[src/rtl/reg_pipe_if.sv]
// Handshake bundle for reg_pipe: producer-side in_* and consumer-side out_* signals.
// The slave modport is the pipeline's view; master is the surrounding datapath's view.
interface reg_pipe_if #(
    parameter int WIDTH = 8
);
    logic             in_valid;
    logic             in_ready;
    logic [WIDTH-1:0] in_data;
    logic             out_valid;
    logic             out_ready;
    logic [WIDTH-1:0] out_data;

    modport slave (
        input  in_valid, in_data, out_ready,
        output in_ready, out_valid, out_data
    );

    modport master (
        output in_valid, in_data, out_ready,
        input  in_ready, out_valid, out_data
    );
endinterface

[src/rtl/reg_pipe.sv]
// Elastic WIDTH x DEPTH register pipeline with valid/ready handshake and bubble collapsing.
// Optional occupancy port `count` is built when REG_PIPE_COUNT_EN is defined.
module reg_pipe #(
    parameter int WIDTH = 8,
    parameter int DEPTH = 3
) (
    input  logic                       clk,
    input  logic                       rst,
    input  logic                       flush,
    reg_pipe_if.slave                  p
`ifdef REG_PIPE_COUNT_EN
    ,
    output logic [$clog2(DEPTH+1)-1:0] count
`endif
);
    logic [DEPTH-1:0]            vld_q, vld_d;
    logic [DEPTH-1:0]            go, adv;
    logic [DEPTH-1:0][WIDTH-1:0] data_q, data_d;
    logic                        in_xfer;

    // Ready chain runs from the output back to stage 0, so a full pipe still
    // accepts a word in the same cycle its head word leaves.
    always_comb begin
        adv            = '0;
        go             = '0;
        adv[DEPTH-1]   = vld_q[DEPTH-1] & p.out_ready;
        go[DEPTH-1]    = ~vld_q[DEPTH-1] | adv[DEPTH-1];
        for (int i = DEPTH - 2; i >= 0; i--) begin
            adv[i] = vld_q[i] & go[i+1];
            go[i]  = ~vld_q[i] | adv[i];
        end
    end

    assign p.in_ready = go[0] & ~flush;
    assign in_xfer    = p.in_valid & p.in_ready;

    always_comb begin
        vld_d  = vld_q;
        data_d = data_q;
        if (flush) begin
            vld_d = '0;
        end else begin
            if (go[0]) begin
                vld_d[0] = in_xfer;
                if (in_xfer) data_d[0] = p.in_data;
            end
            // Bubbles move forward as vld=0 but never overwrite a stage's data.
            for (int i = 1; i < DEPTH; i++) begin
                if (go[i]) begin
                    vld_d[i] = vld_q[i-1];
                    if (vld_q[i-1]) data_d[i] = data_q[i-1];
                end
            end
        end
    end

    always_ff @(posedge clk) begin
        if (rst) begin
            vld_q  <= '0;
            data_q <= '0;
        end else begin
            vld_q  <= vld_d;
            data_q <= data_d;
        end
    end

    assign p.out_valid = vld_q[DEPTH-1];
    assign p.out_data  = data_q[DEPTH-1];

`ifdef REG_PIPE_COUNT_EN
    localparam int CW = $clog2(DEPTH + 1);

    logic          out_xfer;
    logic [CW-1:0] count_q, count_d;

    assign out_xfer = vld_q[DEPTH-1] & p.out_ready;

    always_comb begin
        count_d = count_q;
        if (flush)                    count_d = '0;
        else if (in_xfer & ~out_xfer) count_d = count_q + CW'(1);
        else if (~in_xfer & out_xfer) count_d = count_q - CW'(1);
    end

    always_ff @(posedge clk) begin
        if (rst) count_q <= '0;
        else     count_q <= count_d;
    end

    assign count = count_q;
`endif
endmodule

[src/flat_wrapper.sv]
// flat-port wrapper written by rule: the top's interface ports become plain ports
module reg_pipe_flat 
#(
    parameter int WIDTH = 8,
    parameter int DEPTH = 3
)
  (clk, rst, flush, p_in_valid, p_in_data, p_out_ready, p_in_ready, p_out_valid, p_out_data);
  reg_pipe_if #(.WIDTH(WIDTH)) p_i ();
  input  logic clk;
  input  logic rst;
  input  logic flush;
  input wire logic [$bits(p_i.in_valid)-1:0] p_in_valid;
  input wire logic [$bits(p_i.in_data)-1:0] p_in_data;
  input wire logic [$bits(p_i.out_ready)-1:0] p_out_ready;
  output wire logic [$bits(p_i.in_ready)-1:0] p_in_ready;
  output wire logic [$bits(p_i.out_valid)-1:0] p_out_valid;
  output wire logic [$bits(p_i.out_data)-1:0] p_out_data;
  assign p_i.in_valid = p_in_valid;
  assign p_i.in_data = p_in_data;
  assign p_i.out_ready = p_out_ready;
  assign p_in_ready = p_i.in_ready;
  assign p_out_valid = p_i.out_valid;
  assign p_out_data = p_i.out_data;
  reg_pipe #(.WIDTH(WIDTH), .DEPTH(DEPTH)) u_core (.clk(clk), .rst(rst), .flush(flush), .p(p_i));
endmodule
[config.mk]
export PLATFORM = asap7
export DESIGN_NAME = reg_pipe_flat
export DESIGN_NICKNAME = d
export VERILOG_FILES = /design/src/rtl/reg_pipe_if.sv /design/src/rtl/reg_pipe.sv /design/src/flat_wrapper.sv
export SDC_FILE = /design/constraint.sdc
export NUM_CORES = 1
export LEC_CHECK = 0
export BUFFER_PORTS_ARGS = -buffer_cell BUFx2_ASAP7_75t_R
export CAP_MARGIN = 20
export CORE_ASPECT_RATIO = 0.8
export CORE_MARGIN = 1
export CORE_UTILIZATION = 52
export CORNER = TC
export CTS_BUF_LIST = BUFx2_ASAP7_75t_R BUFx4_ASAP7_75t_R BUFx8_ASAP7_75t_R
export CTS_CLUSTER_SIZE = 20
export DETAILED_ROUTE_END_ITERATION = 10
export HOLD_SLACK_MARGIN = 2.0
export PLACE_DENSITY = 0.79
export SLEW_MARGIN = 10
export SYNTH_ARGS = -nofsm -noshare
export SYNTH_HDL_FRONTEND = slang
export SYNTH_SLANG_ARGS = --single-unit
[constraint.sdc]
# times in ps, capacitances in fF
create_clock -name clk -period 183 [get_ports clk]
set_input_delay 9.15 -clock clk [delete_from_list [all_inputs] [get_ports clk]]
set_output_delay 9.15 -clock clk [all_outputs]
set_load 3 [all_outputs]
# ---- Word-level counts from Yosys, hierarchy flattened
# Index checks and enable logic that the tools add are counted.
dict set report op_classes {
  bitwise 12
  n_reduce_logical 4
}
# op count
set ops {}
lappend ops {{$reduce_and A3 Y1} 3}
lappend ops {{$and A1 B1 Y1} 5}
lappend ops {{$not A1 Y1} 4}
lappend ops {{$or A1 B1 Y1} 3}
lappend ops {{$reduce_or A2 Y1} 1}
dict set report totals {
  register_bits 27
  out_inout_bits 10
  word_cells 22
}

# ---- Longest topological paths before layout
dict set report logic_depth {
  ltp_word 9
  mapped_depth 4
  mapped_depth_nobuf 3
}

# ---- Worst setup path after synthesis
# Ideal clock, no wire load.
dict set report synth_path {
  path_type {register -> register}
  from {reg u_core.vld_q[1]}
  to {reg u_core.data_q[4] (netlist bit)}
  setup_time_ps 21.7
  t_arrival_ps 172.5
  path_slack_ps -11.1
  stages_incl_launch_ff 5
  path_buffers 1
  path_cell_list {DFFHQNx1 > OR4x2 > BUFx6f > AND4x1 > AOI211x1}
}
dict set report synth_between {
  elab_chain_len 7
  elab_cells_between_ends 8
  classes_between {7 x bitwise; 1 x reduce/logical}
}
# element line
set synth_rtl {}
lappend synth_rtl {{start: declaration} reg_pipe.sv:16} ;# logic [DEPTH-1:0] vld_q, vld_d;
lappend synth_rtl {{start signal: assignment} reg_pipe.sv:62} ;# vld_q <= vld_d;
lappend synth_rtl {{$and A1 B1 Y1 or $not A1 Y1 (tied branches)} {reg_pipe.sv:29, reg_pipe.sv:30}}
lappend synth_rtl {{$or A1 B1 Y1 (*)} reg_pipe.sv:30} ;# go[i] = ~vld_q[i] | adv[i];
lappend synth_rtl {{$and A1 B1 Y1 (*)} reg_pipe.sv:29} ;# adv[i] = vld_q[i] & go[i+1];
lappend synth_rtl {{$or A1 B1 Y1 (*)} reg_pipe.sv:30}
lappend synth_rtl {{$and A1 B1 Y1} reg_pipe.sv:34} ;# assign p.in_ready = go[0] & ~flush;
lappend synth_rtl {{$and A1 B1 Y1} reg_pipe.sv:35} ;# assign in_xfer = p.in_valid & p.in_ready;
lappend synth_rtl {{$reduce_and A3 Y1 (no source line) (*)} --}
lappend synth_rtl {{end signal: assignment} reg_pipe.sv:63} ;# data_q <= data_d;
lappend synth_rtl {{end: declaration} reg_pipe.sv:18} ;# logic [DEPTH-1:0][WIDTH-1:0] data_q, data_d;
# Every way passes the cells marked *; elsewhere a longest branch is shown, timed or not.
# A chain may end at the register's enable or synchronous reset.

# ---- Final worst setup path
dict set report layout_path {
  from {reg u_core.vld_q[0]}
  to {out p_in_ready}
}
dict set report layout_between {
  elab_chain_len 3
  elab_cells_between_ends 4
  classes_between {4 x bitwise}
}
# element line
set layout_rtl {}
lappend layout_rtl {{$and A1 B1 Y1 or $not A1 Y1 (tied branches)} {reg_pipe.sv:29, reg_pipe.sv:30}}
lappend layout_rtl {{$or A1 B1 Y1 (*)} reg_pipe.sv:30}
lappend layout_rtl {{$and A1 B1 Y1 (*)} reg_pipe.sv:34}
lappend layout_rtl {{end: declaration} flat_wrapper.sv:15} ;# output wire logic [$bits(p_i.in_ready)-1:0] p_in_ready;
# Marked as above.

==> flow_results.org <==
** Run status
- The flow ran to the end, but the final reports show violations.
- The final reports fail on setup timing.

** Clock network
- The clock reaches the later pin of the worst-skew pair after 50 ps.
- Clock-pin slew was measured on the worst setup and hold paths at 44 ps.
- Htree depth :: 1
- TritonCTS built the clock tree.
- Clock tree synthesis found a total of 27 sinks.
- The number of clock buffers added by TritonCTS is 3.
- In this run the deepest clock path goes through 2 buffers.
- Library cell used as clock root buffer :: BUFx2

** Pwr
- Leakage power summed over all cells :: 19.5 nW
- Max VDD drop :: 4.16 mV
- In this run the power density over the cells is 13100 nW/um^2.

** Floorplan
- Placeable core area :: 33.5 sq um
- Pin placement for this block handled 23 I/O pins.
- Die W :: 8.56 microns
- Standard-cell rows :: 19
- For this configuration, the core starts out at a cell density of 0.534.
- Die Height :: 7.25 microns
- Die area :: 62.0 sq um

** Synthesis
- Predominant post-synthesis flop cell :: DFFHQNx1
- Leading cell type by number of instances after synthesis :: DFFHQNx1
- Synth Net Count :: 135
- Of the synthesized area, sequential elements account for 0.440.
- The share of synthesized area in the top cell type comes to 0.440.
- Number of library cell types mapped by synthesis :: 17
- Synthesis inferred 27 register bits.
- Warnings from Yosys :: 1
- Post-synth design cell area :: 17.9 sq um
- Async set or reset register ratio after synthesis :: 0
- Counting every instance in the synthesized netlist gives 122.
- Biggest area consumer among synthesized cells :: DFFHQNx1
- In the synthesized netlist, the cells that appear most often are 27 x DFFHQNx1, 24 x AOI211x1, 18 x INVx1.
- After synthesis, the cell types taking the most area are DFFHQNx1 44%, AOI211x1 23%, AND3x1 7.8%, BUFx2 4.9%, AND4x1 4.6%.
- In this run the mean area of a mapped cell was 0.147 sq um.

** Drt
- Routed via count divided by cell count :: 5.98
- Dividing the detail-routed wire length by the instance count gives 1.43 microns.
- For this run, the detailed router's first-pass iteration total came to 2.
- DRC marker count from the first detailed-route iteration :: 35
- The detailed router placed 1172 vias in this run.
- Summed over all layers, the routed wires come to 281 microns.
- The count of nets left with antenna violations once routing finished came out at 0.
- In the routed design, unresolved DRC markers number 0.

** Global route
- The via count of the first global-routing pass is 1159.
- M4 GRT Util :: 0.0213
- For this run the aggregate overflow at the end of global routing stands at 0.
- M2 is the most crowded layer.
- Across every metal layer, demand over resource in global routing totals 0.0635.
- First-pass GRT wire length :: 514 microns
- Largest net degree at the start of global routing :: 16
- M2 layer usage reported by global route :: 0.140
- For this run, global-route usage on M3 was measured as 0.127.

** Placed design
- Routability-driven placement finished with a final weighted congestion of 0.462.
- Number of placed cells counting well taps :: 175
- Final HPWL from detailed placement :: 197 microns
- The count of buffers added on input and output ports is 22.

** Setup path
- Register-to-Register Path Depth :: 5
- The setup check on the worst reg-to-reg path leaves a slack of -29 ps.
- Crit Reg-Reg Endpoint :: u_core.data_q[1]
- Ordered list of cells on the worst path :: OR4x2 > AND2x2 > BUFx6f
- Data required time of the critical path :: 174 ps
- Of all nets on the critical path, the largest fanout is 2.
- Type of the worst setup path :: flop to output port
- Launch point of the worst reg-to-reg path :: u_core.vld_q[0]
- The worst setup path is launched from a flop.
- Data on the critical path arrives at its endpoint at 203 ps.
- For this run, the slowest stage of the critical path takes 62 ps.
- CP endpoint kind :: output port
- Among all stages on the critical path, the largest delay is contributed by DFFHQNx1.

** Timing
- At the pin with the least slew margin, the transition time is 51.6 ps.
- Final setup slack of the worst path :: -29.5 ps
- Hold timing on the final database bottoms out at a slack of 0.724 ps.
- Setup repair after global routing could not meet its margin everywhere.
- Total setup violations reported at the end of the flow :: 23
- For the finished layout, the period the worst path requires is 213 ps.
- Based on the critical path, the design can be clocked at up to 4710 MHz.
- Normalized max-slew margin :: 0.839
- The number of hold violations in the final report is 0.
- The number of slew-limit violations in the final report was 0.
- Of the available clock period, the critical path in the final layout requires 1.16.
- Clock Skew :: 4.94 ps

** Layout
- After the flow finishes, the layout carries non-filler instances totaling 196.
- Nets@finish :: 172
- Post-synthesis to final-layout area growth :: 24.6%
- Of the cells placed in the final design, the portion with a size suffix greater than 1 is 0.392.
- 0 antenna diodes ended up in the layout.

** Run
- Number of violations of the max-capacitance limit :: 0

** Hold path
- The worst hold path begins at p_in_data[5].
- The worst hold path belongs to the class input pin to flop.
- The path with the worst hold slack has its endpoint at u_core.data_q[5].
- The worst hold path passes through 4 cells.
-- cell families after synthesis --
logic type             share of synthesized area
buffers and inverters                      0.114
DFF                                        0.440
AOI/OAI and AO/OA                          0.254
and+or+nand+nor                            0.192
-- stage by stage --
stage                     setup TNS (ps)  area [sq um]  power [W]  setup slack [ps]   util
after global placement              -132          20.2   0.000222             -14.5  0.602
after detailed placement            -182          20.2   0.000223             -17.2  0.602
after floorplan                    -75.9          17.9   0.000215             -9.97      -
final                               -401          22.3   0.000293             -29.5  0.666
after global routing                -541          22.3   0.000301             -34.5  0.666
after CTS                           -362          22.1   0.000293             -26.9  0.659
-- where the power goes --
part           leakage, nW  internal, W  switching (W)
clock network        0.273    0.0000224      0.0000496
logic                 13.3    0.0000171      0.0000187
registers             5.99     0.000181     0.00000425
total                 19.5     0.000221      0.0000725
-- cells in the final DEF (no fill, tap or decap), drive strengths merged, types with 2 or more instances in the layout --
cell type and instances:
INV 19, OR2 3, DFFHQN 27, NAND2 2, AND3 16, AOI211 24, AND4 8, NOR2 2
BUF 50, AOI21 3
-- layout make-up --
class                   instances  area [sq um]
clock buffers                   4         0.292
fillers                       168          11.2
inverters                      19         0.875
multi-input cells              62          8.28
flip-flops and latches         27          7.87
well taps                      38          1.11
repair buffers                 46          3.88
-- state kept, by name, summed over array words and instances, names as in the netlist --
register	flops
u_core.vld_q	3
u_core.data_q	16
u_core.p.out_data	8
-- routing by layer --
layer  up-vias  wire length [microns]
M7           -                      0
M3          49                    132
M2         624                    120
M5           0                      8
M4           9                     20
M6           0                      0
M1         490                      -
-- worst max path at each step --
stage,from,end,cells past startpoint
after floorplan,u_core.vld_q[1],u_core.data_q[4],4
after global placement,u_core.vld_q[1],u_core.data_q[6],4
after detailed placement,u_core.vld_q[1],u_core.data_q[1],4
after CTS,u_core.vld_q[0],p_in_ready,3
after global routing,u_core.vld_q[0],p_in_ready,3
final,u_core.vld_q[0],p_in_ready,3
-- critical path, delay by kind of cell, from the launching register on --
family	cells	cell delay, ps
simple gates	2	72
flops	1	62
buf+inv	1	18
-- timing repair --
item	in CTS	in global routing
hold buffers	10	0
pin swaps	14	5
setup endpoints to repair	25	26
hold endpoints to repair	17	0
gates resized for setup	12	1
cloned	1	0
setup buffers	4	2
Note: power is estimated with default switching activity, not from simulation.
